===== src/rtl/shift_register_universal.sv =====
// Universal shift register (hold / shift left / shift right / load) with a shift counter and word-complete pulse.
// Latency 1 clk on qualified edges (clockEdge=1); no backpressure, the caller paces updates through clockEdge.
module shift_register_universal #(
  parameter int               width      = 8,
  parameter logic [width-1:0] resetValue = '0,
  parameter int               cntWidth   = $clog2(width + 1)
) (
  input  logic                clk,
  input  logic                resetN,
  input  logic                clockEdge,
  input  logic [1:0]          mode,
  input  logic                serialIn,
  input  logic [width-1:0]    parallelIn,
  output logic [width-1:0]    parallelOut,
  output logic                serialOutMsb,
  output logic                serialOutLsb,
  output logic [cntWidth-1:0] shiftCount,
  output logic                wordDone
);

  localparam logic [1:0] MODE_HOLD  = 2'b00;
  localparam logic [1:0] MODE_LEFT  = 2'b01;
  localparam logic [1:0] MODE_RIGHT = 2'b10;
  localparam logic [1:0] MODE_LOAD  = 2'b11;

  localparam logic [cntWidth-1:0] CNT_LAST = cntWidth'(width - 1);

  logic               shift_evt;
  logic               word_end;
  logic [width-1:0]   data_nxt;

  assign shift_evt = clockEdge && ((mode == MODE_LEFT) || (mode == MODE_RIGHT));
  assign word_end  = shift_evt && (shiftCount == CNT_LAST);

  always_comb begin
    data_nxt = parallelOut;
    case (mode)
      MODE_LEFT:  data_nxt = {parallelOut[width-2:0], serialIn};
      MODE_RIGHT: data_nxt = {serialIn, parallelOut[width-1:1]};
      MODE_LOAD:  data_nxt = parallelIn;
      default:    data_nxt = parallelOut;
    endcase
  end

  // wordDone clears on every clk, so it is never wider than one cycle even while clockEdge is low.
  always_ff @(posedge clk or negedge resetN) begin
    if (!resetN) begin
      parallelOut <= resetValue;
      shiftCount  <= '0;
      wordDone    <= 1'b0;
    end else begin
      wordDone <= word_end;
      if (clockEdge) begin
        parallelOut <= data_nxt;
        if (mode == MODE_LOAD || word_end) begin
          shiftCount <= '0;
        end else if (shift_evt) begin
          shiftCount <= shiftCount + cntWidth'(1);
        end
      end
    end
  end

  assign serialOutMsb = parallelOut[width-1];
  assign serialOutLsb = parallelOut[0];

endmodule


===== config.mk =====
export PLATFORM = asap7
export DESIGN_NAME = shift_register_universal
export DESIGN_NICKNAME = d
export VERILOG_FILES = /design/src/rtl/shift_register_universal.sv
export SDC_FILE = /design/constraint.sdc
export NUM_CORES = 1
export LEC_CHECK = 0
export BUFFER_PORTS_ARGS = -buffer_cell BUFx4_ASAP7_75t_R
export CAP_MARGIN = 20
export CORE_ASPECT_RATIO = 1.75
export CORE_MARGIN = 1.5
export CORE_UTILIZATION = 40
export CORNER = TC
export DETAILED_ROUTE_END_ITERATION = 8
export PLACE_DENSITY = 0.69
export SLEW_MARGIN = 10
export SYNTH_ARGS = -nofsm -noshare
export SYNTH_HDL_FRONTEND = slang
export SYNTH_SLANG_ARGS = --single-unit

===== constraint.sdc =====
# times in ps, capacitances in fF
create_clock -name clk -period 350 [get_ports clk]
set_input_delay 0 -clock clk [delete_from_list [all_inputs] [get_ports clk]]
set_output_delay 0 -clock clk [all_outputs]
set_load 1 [all_outputs]

==> flow_summary.toml, run 1 <==
[critical_path]
crit_start = "shiftCount[0]"
cp_cell_sequence = "OR3x1 -> OR3x1 -> INVx1"
r2r-start = "shiftCount[0]"
critical_path.top_delay_family = "flip-flops"
crit_path_max_fanout = 5
start_kind = "flip-flop"
crit_required_ps = 375
worst_path_max_delay_cell = "DFFASRHQNx1"
path_buf_inv = 1
cp.arrival_ps = 198
crit_top_cell = "OR3x1"
cp-end-kind = "flip-flop"
cp_slowest_stage_delay_ps = 76
path_class = "reg2reg"

[place]
placed_cell_area_um2 = 15.83
port-buffer-count = 28
dp_hpwl_um = 208.7
gp_congestion = 0.5400

[min_path]
hp-class = "in2reg"
min_from = "serialIn"

[final_layout]
diodes = 0
final_area_um2 = 16.71
drive_gt1_frac = 0.4275
multi_input_area_um2 = 5.220
area_delta_synth_final_pct = 42.01
fillers = 177
layout.area.seq_um2 = 4.928
nets = 146

[clocking]
cts_buffers = 3
ctsRootBufferMaster = "BUFx2"
post_cts_resized = 0
clk_pin_slew_ps = 24
clk_path_buf_depth = 2
clock-sinks = 13
cts_tree = "done"
insertion_delay_ps = 42
htree_num_levels = 1

[synth]
yosys-top-cells-area = "DFFASRHQNx1 (42%), AOI21x1 (6.9%), OA21x2 (6.9%), INVx1 (6.3%), AO32x1 (5.9%)"
synth.largest_area_cell = "DFFASRHQNx1"
synth-seq-area-share = 0.4188
yosysWarnings = 1
ys_types = 23
ys_ff_latch = 13
yosysTopAreaCellShare = 0.4188
synth_area_um2 = 11.77
avgSynthCellArea_um2 = 0.1384
postSynthCellCount = 85

[floorplanning]
coreArea_um2 = 28.43
dieArea_um2 = 72.22
rows = 26
ios = 29
die_w_um = 7.099
fp.dieH_um = 10.17
start_util = 0.4138

[sta]
fin_tns_setup_ps = 0
drv_slew = 0
finClkSkew_ps = 2.798
rsz0062_at_grt = "false"
relSlewSlack = 0.6882
finalSetupViolCount = 0
min_period_ps = 172.8
max_slew.worst_pin.slew_ps = 99.79
hold_violations = 0
clock.fmax_mhz = 5785
fin_crit_sh = 0.4939

[power_and_ir_drop]
power_density_nw_per_um2 = 8410
p_leak_nw = 11.41
power_frac_seq = 0.422
pwr-share-comb = 0.395
clkPwrFrac = 0.183
netSwitchingPower_mw = 0.04727
vdd_ir_drop_max_mv = 1.531
p_int_mw = 0.09324
switching_share = 0.3364

[grt]
grt-ovfl-total = 0
grt_pass1_vias = 936
grt_use_total = 0.04596
grt_pass1_wl_um = 431
grt_max_degree = 20

[status]
status = "finished, final reports clean"

[routing]
vias = 936
vias_per_cell = 5.115
wl_per_cell_um = 1.377
drt-initial-drc-count = 36
drc = 0
drtPass1Iterations = 2
drt-total-wl_um = 252
ant_nets = 0

[run]
drv_cap = 0
layout by cell type (no fill, tap or decap):
cell type | Yosys | layout
AND2x4 | 1 | 1
AO32x1 | 6 | 6
DFFASRHQNx1 | 13 | 13
OR3x1 | 3 | 3
AND2x2 | 1 | 1
BUFx2 | 3 | 12
INVx1 | 17 | 17
NAND2x1 | 7 | 7
AO21x1 | 3 | 3
AND3x1 | 1 | 1
NOR2x1 | 1 | 1
NAND2x2 | 2 | 2
AO222x2 | 2 | 2
OA21x2 | 8 | 8
AOI21x1 | 7 | 7
OAI22x1 | 2 | 2
TIEHIx1 | 1 | 13
OR2x2 | 1 | 1
AO21x2 | 1 | 1
AND4x1 | 1 | 1
OAI21x1 | 1 | 1
BUFx4 | 0 | 28
layer usage:
layer,part of all wire,global-route usage,routed length [um]
M2,0.35,0.08729,89
M3,0.54,0.1014,135
M4,0.075,0.01800,19
M5,0.032,0.01465,8
M6,0,0,0
M7,0,0,0
flip-flops by register name, indices dropped and copies added, names as in the netlist:
name / cells
parallelOut: 8
shiftCount: 4
wordDone: 1
tightest hold or removal path, cell delays in order:
cell and delay (ps):
BUFx4 22, INVx1 9, AO32x1 24, AOI21x1 9
cell families (layout without fill, tap and decap cells):
| logic type | after synthesis | in the layout | share of synthesized area |
|---|---|---|---|
| and+or+nand+nor | 18 | 18 | 0.1499 |
| buffers and inverters | 23 | 57 | 0.1338 |
| other | 1 | 13 | 0.003717 |
| AOI/OAI and AO/OA | 30 | 30 | 0.2937 |
| DFF | 13 | 13 | 0.4188 |
cell type report:
| class | count | share of cell area |
|---|---|---|
| inverters | 17 | 0.04450 |
| clock buffers | 4 | 0.01745 |
| flip-flops and latches | 13 | 0.2949 |
| multi-input cells | 48 | 0.3124 |
| tie cells | 13 | 0.03403 |
| well taps | 52 | 0.09075 |
| repair buffers | 36 | 0.2059 |
worst paths after layout:
kind | slack [ps] | cells after the start | end
min in group asynchronous | 10 | 4 | shiftCount[3]
max in group asynchronous | 320 | 4 | shiftCount[0]
setup / recovery | 177 | 3 | wordDone
hold reg to reg | 60 | 1 | shiftCount[3]
setup reg to reg | 177 | 3 | wordDone
hold / removal | 5 | 4 | parallelOut[0]
synthesized netlist by cell type:
cell,instances
OR3x1,3
OR2x2,1
INVx1,17
AND3x1,1
AO32x1,6
AO21x1,3
OAI22x1,2
AND2x2,1
NAND2x1,7
AO21x2,1
DFFASRHQNx1,13
OA21x2,8
BUFx12f,2
NAND2x2,2
OAI21x1,1
AO222x2,2
AND4x1,1
BUFx2,3
NOR2x1,1
AOI21x1,7
TIEHIx1,1
BUFx3,1
AND2x4,1
per-stage QoR:
stage	instances	worst slack (ps)	hold slack, ps	utilization	total power, mW
4_1_cts	182	178.0	1.650	0.5851	0.1414
6_report	183	177.2	5.388	0.5877	0.1405
3_5_place_dp	171	177.2	6.016	0.5569	0.1140
5_1_grt	183	168.3	5.043	0.5877	0.1467
3_3_place_gp	171	179.0	5.985	0.5569	0.1136
2_1_floorplan	97	183.4	-21.16	-	0.09038
power groups by stage:
stage | clock (mW) | combinational, mW | sequential (mW)
2_1_floorplan | 0 | 0.0319 | 0.0585
3_3_place_gp | 0 | 0.0534 | 0.0601
3_5_place_dp | 0 | 0.0537 | 0.0603
4_1_cts | 0.0261 | 0.0560 | 0.0592
5_1_grt | 0.0280 | 0.0586 | 0.0601
6_report | 0.0258 | 0.0555 | 0.0592
what timing repair did:
action                    4_1_cts  5_1_grt
hold buffers                    7        1
setup buffers                   0        0
hold endpoints to repair       15        1
(Power assumes the default switching activity.)
==> run 2, diff against run 1 <==
Settings changed: ABC_AREA set to 1.
Clock period 350 ps to 160 ps, I/O delays scaled along.
==> flow_summary.toml, run 2 <==
[status]
status = "finished, violations left"
violations = "negative setup slack"

[critical_path]
cp.arrival_ps = 191
cp_slowest_stage_delay_ps = 65
worst_path_max_delay_cell = "DFFASRHQNx1"
crit_path_max_fanout = 3
path_class = "reg2reg"
cp_cell_sequence = "NOR2x1 -> NAND2x1 -> NOR2x1 -> NOR2x1"
cp-end-kind = "flip-flop"
crit_required_ps = 184
r2r-start = "shiftCount[0]"
reg2reg_depth = 4
crit_top_cell = "NOR2x1"
start_kind = "flip-flop"
worst_r2r_endpoint = "shiftCount[2]"
r2r_slack_ps = -7

[synth]
synth_flop_cell = "DFFASRHQNx1"
yosys.cell_count.top_type = "INVx1"
postSynthCellCount = 83
ys_types = 20
synth.largest_area_cell = "DFFASRHQNx1"
avgSynthCellArea_um2 = 0.1451
yosys-top-cells-area = "DFFASRHQNx1 (41%), AOI22x1 (17%), AOI21x1 (9.7%), OAI21x1 (6.8%), INVx1 (5.4%)"
ys_ff_latch = 13
yosysTopAreaCellShare = 0.4092
synth-seq-area-share = 0.4092
netlist_top_cells_count = "INVx1 (15), AOI22x1 (14), DFFASRHQNx1 (13), AOI21x1 (10)"
synth_area_um2 = 12.04
synthArstFlopShare = 1.000
yosysWarnings = 1

[sta]
min_period_ps = 167.2
drv_slew = 0
fin_tns_setup_ps = -25.20
max_slew.worst_pin.slew_ps = 58.56
relSlewSlack = 0.8170
finalSetupViolCount = 6
rsz0062_at_grt = "true"
finClkSkew_ps = 2.864
postLayoutSetupSlackWorst_ps = -7.227
fin_crit_sh = 1.045
hold_violations = 0
clock.fmax_mhz = 5980

[floorplanning]
fp.dieH_um = 10.26
coreArea_um2 = 28.81
rows = 26
die_w_um = 7.147
ios = 29
dieArea_um2 = 73.31
start_util = 0.4180

[grt]
gr-usage-m4 = 0.01433
grt_max_degree = 17
grt_pass1_vias = 1106
grtUsagem3 = 0.1201
grt_use_total = 0.04996
grt-ovfl-total = 0
grt_pass1_wl_um = 472
gr-max-usage-layer = "M3"
grt_use_m2 = 0.08778

[routing]
vias_per_cell = 4.857
vias = 1054
drtPass1Iterations = 2
drt-total-wl_um = 285
wl_per_cell_um = 1.313
ant_nets = 0
drt-initial-drc-count = 7
drc = 0

[place]
pre_cts_ws_ps = -5.685
placed_cell_area_um2 = 17.64
port-buffer-count = 28
gp_congestion = 0.5263
dp_hpwl_um = 222.8
dp_cells = 181

[final_layout]
final-instance-count-excl-fill = 217
final_area_um2 = 20.86
final_util = 0.7242
drive_gt1_frac = 0.5394
diodes = 0
largest_register_ffs = 8
top_register = "parallelOut"
nets = 180
layout.cells.most_common_list = "BUFx2 (22), BUFx4 (22), BUFx3 (20)"
area_delta_synth_final_pct = 73.25
largestRegisters = "parallelOut (8), shiftCount (4), wordDone (1)"

[min_path]
min_from = "parallelIn[2]"
hold_depth = 4
hp-class = "in2reg"
hold_end = "parallelOut[2]"

[clocking]
clock-sinks = 13
insertion_delay_ps = 41
cts_tree = "done"
clk_pin_slew_ps = 24
clk_path_buf_depth = 2
ctsRootBufferMaster = "BUFx2"
htree_num_levels = 1
cts_buffers = 3

[power_and_ir_drop]
p_leak_nw = 16.06
switching_share = 0.3649
p_int_mw = 0.2794
power_density_nw_per_um2 = 21090
clkPwrFrac = 0.127
vdd_ir_drop_max_mv = 6.653
netSwitchingPower_mw = 0.1605
pwr-share-comb = 0.580
power_frac_seq = 0.293

[run]
drv_cap = 0
-- run 2: metrics by stage --
stage	power (mW)	hold slack, ps
floorplan	0.2415	-21.16
global placement	0.3285	6.024
detailed placement	0.3304	5.756
CTS	0.4206	0.9515
global route	0.4580	0.6273
finish	0.4400	1.658
-- run 2: critical path: cells and delay by family, from the launching register on --
kind	cells	cell delay, ps
DFF	1	65
and+or+nand+nor	4	84
-- run 2: how the worst max path moves through the flow --
| stage | start | end | slack, ps | depth (start not counted) |
|---|---|---|---|---|
| floorplan | shiftCount[0] | shiftCount[3] | -11 | 4 |
| global placement | shiftCount[0] | shiftCount[3] | -2 | 4 |
| detailed placement | shiftCount[0] | shiftCount[3] | -6 | 4 |
| CTS | shiftCount[0] | shiftCount[2] | -7 | 4 |
| global route | shiftCount[1] | shiftCount[2] | -12 | 4 |
| finish | shiftCount[0] | shiftCount[2] | -7 | 4 |
-- run 2: area by class of cell --
class                           count  area [um^2]
Clock buffer                        4       0.2916
Fill cell                         164        7.946
Inverter                           17       0.9477
Multi-Input combinational cell     47        5.788
Sequential cell                    13        4.928
Tap cell                           52        1.516
Tie cell                           13       0.5686
Timing Repair Buffer               71        6.823
-- run 2: kinds of logic (layout without fill, tap and decap cells) --
kind of cell | after synthesis | after routing | share of synthesized area
xor gates and xnor gates | 2 | 2 | 0.02785
other | 1 | 13 | 0.003632
AOI/OAI and AO/OA | 31 | 31 | 0.3341
and+or+nand+nor | 14 | 14 | 0.1186
DFF | 13 | 13 | 0.4092
buffers and inverters | 22 | 92 | 0.1065
-- run 2: power by group through the flow --
stage	Clock, mW	Sequential (mW)	Combinational [mW]
after floorplan	0	0.135	0.107
after global placement	0	0.130	0.199
after detailed placement	0	0.131	0.200
after CTS	0.0567	0.129	0.235
after global routing	0.0603	0.130	0.268
final	0.0561	0.129	0.255
-- run 2: layer usage --
| metal | vias up | share of wire | wire length [um] |
|---|---|---|---|
| M2 | 561 | 0.32 | 90 |
| M3 | 51 | 0.58 | 166 |
| M4 | 19 | 0.053 | 15 |
| M6 | 0 | 0 | 0 |
| M5 | 0 | 0.046 | 13 |
| M1 | 423 | - | - |
| M7 | - | 0 | 0 |
-- run 2: what timing repair did --
item,in CTS,in global routing
hold buffers,18,0
pin swaps,2,2
gates cloned,0,0
gates resized for setup,11,10
hold endpoints to repair,24,0
setup buffers,8,7
endpoints found under the setup margin,18,16
==> run 3, diff against run 2 <==
Settings changed: CORE_ASPECT_RATIO 1.75 to not set, CORE_UTILIZATION 40 to 45, PLACE_DENSITY 0.69 to 0.75.
==> flow_summary.toml, run 3 (synthesized netlist as in run 2, its figures left out) <==
[sta]
fin_tns_setup_ps = -22.29
relSlewSlack = 0.8118
finalSetupViolCount = 5
fin_crit_sh = 1.037
drv_slew = 0
max_slew.worst_pin.slew_ps = 60.22
hold_violations = 0
postLayoutSetupSlackWorst_ps = -5.960
min_period_ps = 166.0
clock.fmax_mhz = 6026
finalHoldWorstSlack_ps = 3.594
rsz0062_at_grt = "true"
finClkSkew_ps = 3.193

[grt]
grt_use_total = 0.05457
grt_max_degree = 14
grt_pass1_wl_um = 473
grt_pass1_vias = 1055
grt-ovfl-total = 0

[clocking]
insertion_delay_ps = 42
htree_num_levels = 1
cts_buffers = 3
clock-sinks = 13
cts_tree = "done"
clk_path_buf_depth = 2
clk_pin_slew_ps = 25
ctsRootBufferMaster = "BUFx2"

[critical_path]
cp-end-kind = "flip-flop"
cp.arrival_ps = 191
crit_required_ps = 185
path_class = "reg2reg"
worst_path_max_delay_cell = "DFFASRHQNx1"
start_kind = "flip-flop"
crit_path_max_fanout = 3
cp_cell_sequence = "NOR2x1 -> INVx1 -> OAI21x1 -> OAI21x1 -> NOR2x1"
cp_slowest_stage_delay_ps = 67

[power_and_ir_drop]
vdd_ir_drop_max_mv = 11.01
clkPwrFrac = 0.126
netSwitchingPower_mw = 0.1642
p_leak_nw = 16.49
power_frac_seq = 0.284
p_int_mw = 0.2864
pwr-share-comb = 0.590
p_total_mw = 0.4506
switching_share = 0.3643
power_density_nw_per_um2 = 21600

[final_layout]
final_area_um2 = 20.86
layout.cells.most_common_list = "BUFx2 (25), BUFx4 (24), BUFx3 (22)"
final_util = 0.8368
largestRegisters = "parallelOut (8), shiftCount (4), wordDone (1)"
diodes = 0
final-instance-count-excl-fill = 207
nets = 186
largest_register_ffs = 8
area_delta_synth_final_pct = 73.25
layout_commonest_cell = "BUFx2"
drive_gt1_frac = 0.5497
fillers = 118
top_register = "parallelOut"

[place]
port-buffer-count = 28
placed_cell_area_um2 = 17.15
pre_cts_ws_ps = -4.874
dp_hpwl_um = 208.4
dp_cells = 164
gp_congestion = 0.4908

[routing]
wl_per_cell_um = 1.536
drc = 0
drt-total-wl_um = 318
drtPass1Iterations = 2
ant_nets = 0
vias = 1112
drt-initial-drc-count = 16
vias_per_cell = 5.372

[status]
violations = "negative setup slack"
status = "finished, violations left"

[min_path]
hp-class = "in2reg"

[floorplanning]
dieArea_um2 = 66.80
fp.dieH_um = 8.173
ios = 29
start_util = 0.4830
coreArea_um2 = 24.93
rows = 18
die_w_um = 8.173

[run]
drv_cap = 0
-- run 3: cell types whose count changed in the layout (fill, tap and decap cells not counted), sizes merged --
| cell | change |
|---|---|
| BUF | +6 |
-- run 3: routing by layer --
metal | GRT usage | part of all wire | routed length [um] | vias up
M5 | 0.02728 | 0.035 | 11 | 0
M7 | 0 | 0 | 0 | -
M1 | - | - | - | 435
M3 | 0.1121 | 0.53 | 168 | 81
M4 | 0.02807 | 0.12 | 37 | 17
M2 | 0.1002 | 0.31 | 100 | 579
M6 | 0 | 0 | 0 | 0
-- run 3: power by group through the flow --
stage	clock, mW	sequential (mW)	combinational, mW
after global placement	0	0.130	0.196
after floorplan	0	0.135	0.107
after detailed placement	0	0.131	0.198
after global routing	0.0611	0.129	0.279
after CTS	0.0571	0.127	0.235
final	0.0568	0.128	0.266
-- run 3: final cells by class --
type,instances,area [um^2],area share
flip-flops and latches,13,4.928,0.2362
inverters,17,0.9331,0.04472
tie cells,13,0.5686,0.02725
repair buffers,77,7.305,0.3501
clock buffers,4,0.2916,0.01398
multi-input cells,47,5.788,0.2774
well taps,36,1.050,0.05031
-- run 3: what timing repair did --
item | 4_1_cts | 5_1_grt
setup buffers | 9 | 9
gates resized for setup | 9 | 8
hold buffers | 21 | 0
setup endpoints to repair | 18 | 15
endpoints found under the hold margin | 24 | 0
pin swaps | 1 | 3
-- run 3: path summary, 6_finish.rpt --
| check | startpoint | cells past startpoint | endpoint | slack (ps) |
|---|---|---|---|---|
| max | shiftCount[0] | 5 | shiftCount[2] | -6 |
| min | serialIn | 4 | parallelOut[7] | 4 |
| min reg2reg | parallelOut[0] | 2 | parallelOut[0] | 75 |
| max in group asynchronous | resetN | 4 | shiftCount[2] | 129 |
| min in group asynchronous | resetN | 4 | parallelOut[7] | 10 |
| max reg2reg | shiftCount[0] | 5 | shiftCount[2] | -6 |
-- run 3: worst max-delay path, delay by kind of cell, from the launching register on --
family                 cells  cell delay (ps)
buffers and inverters      1               14
AOI/OAI and AO/OA          2               30
and+or+nand+nor            2               37
DFF                        1               67
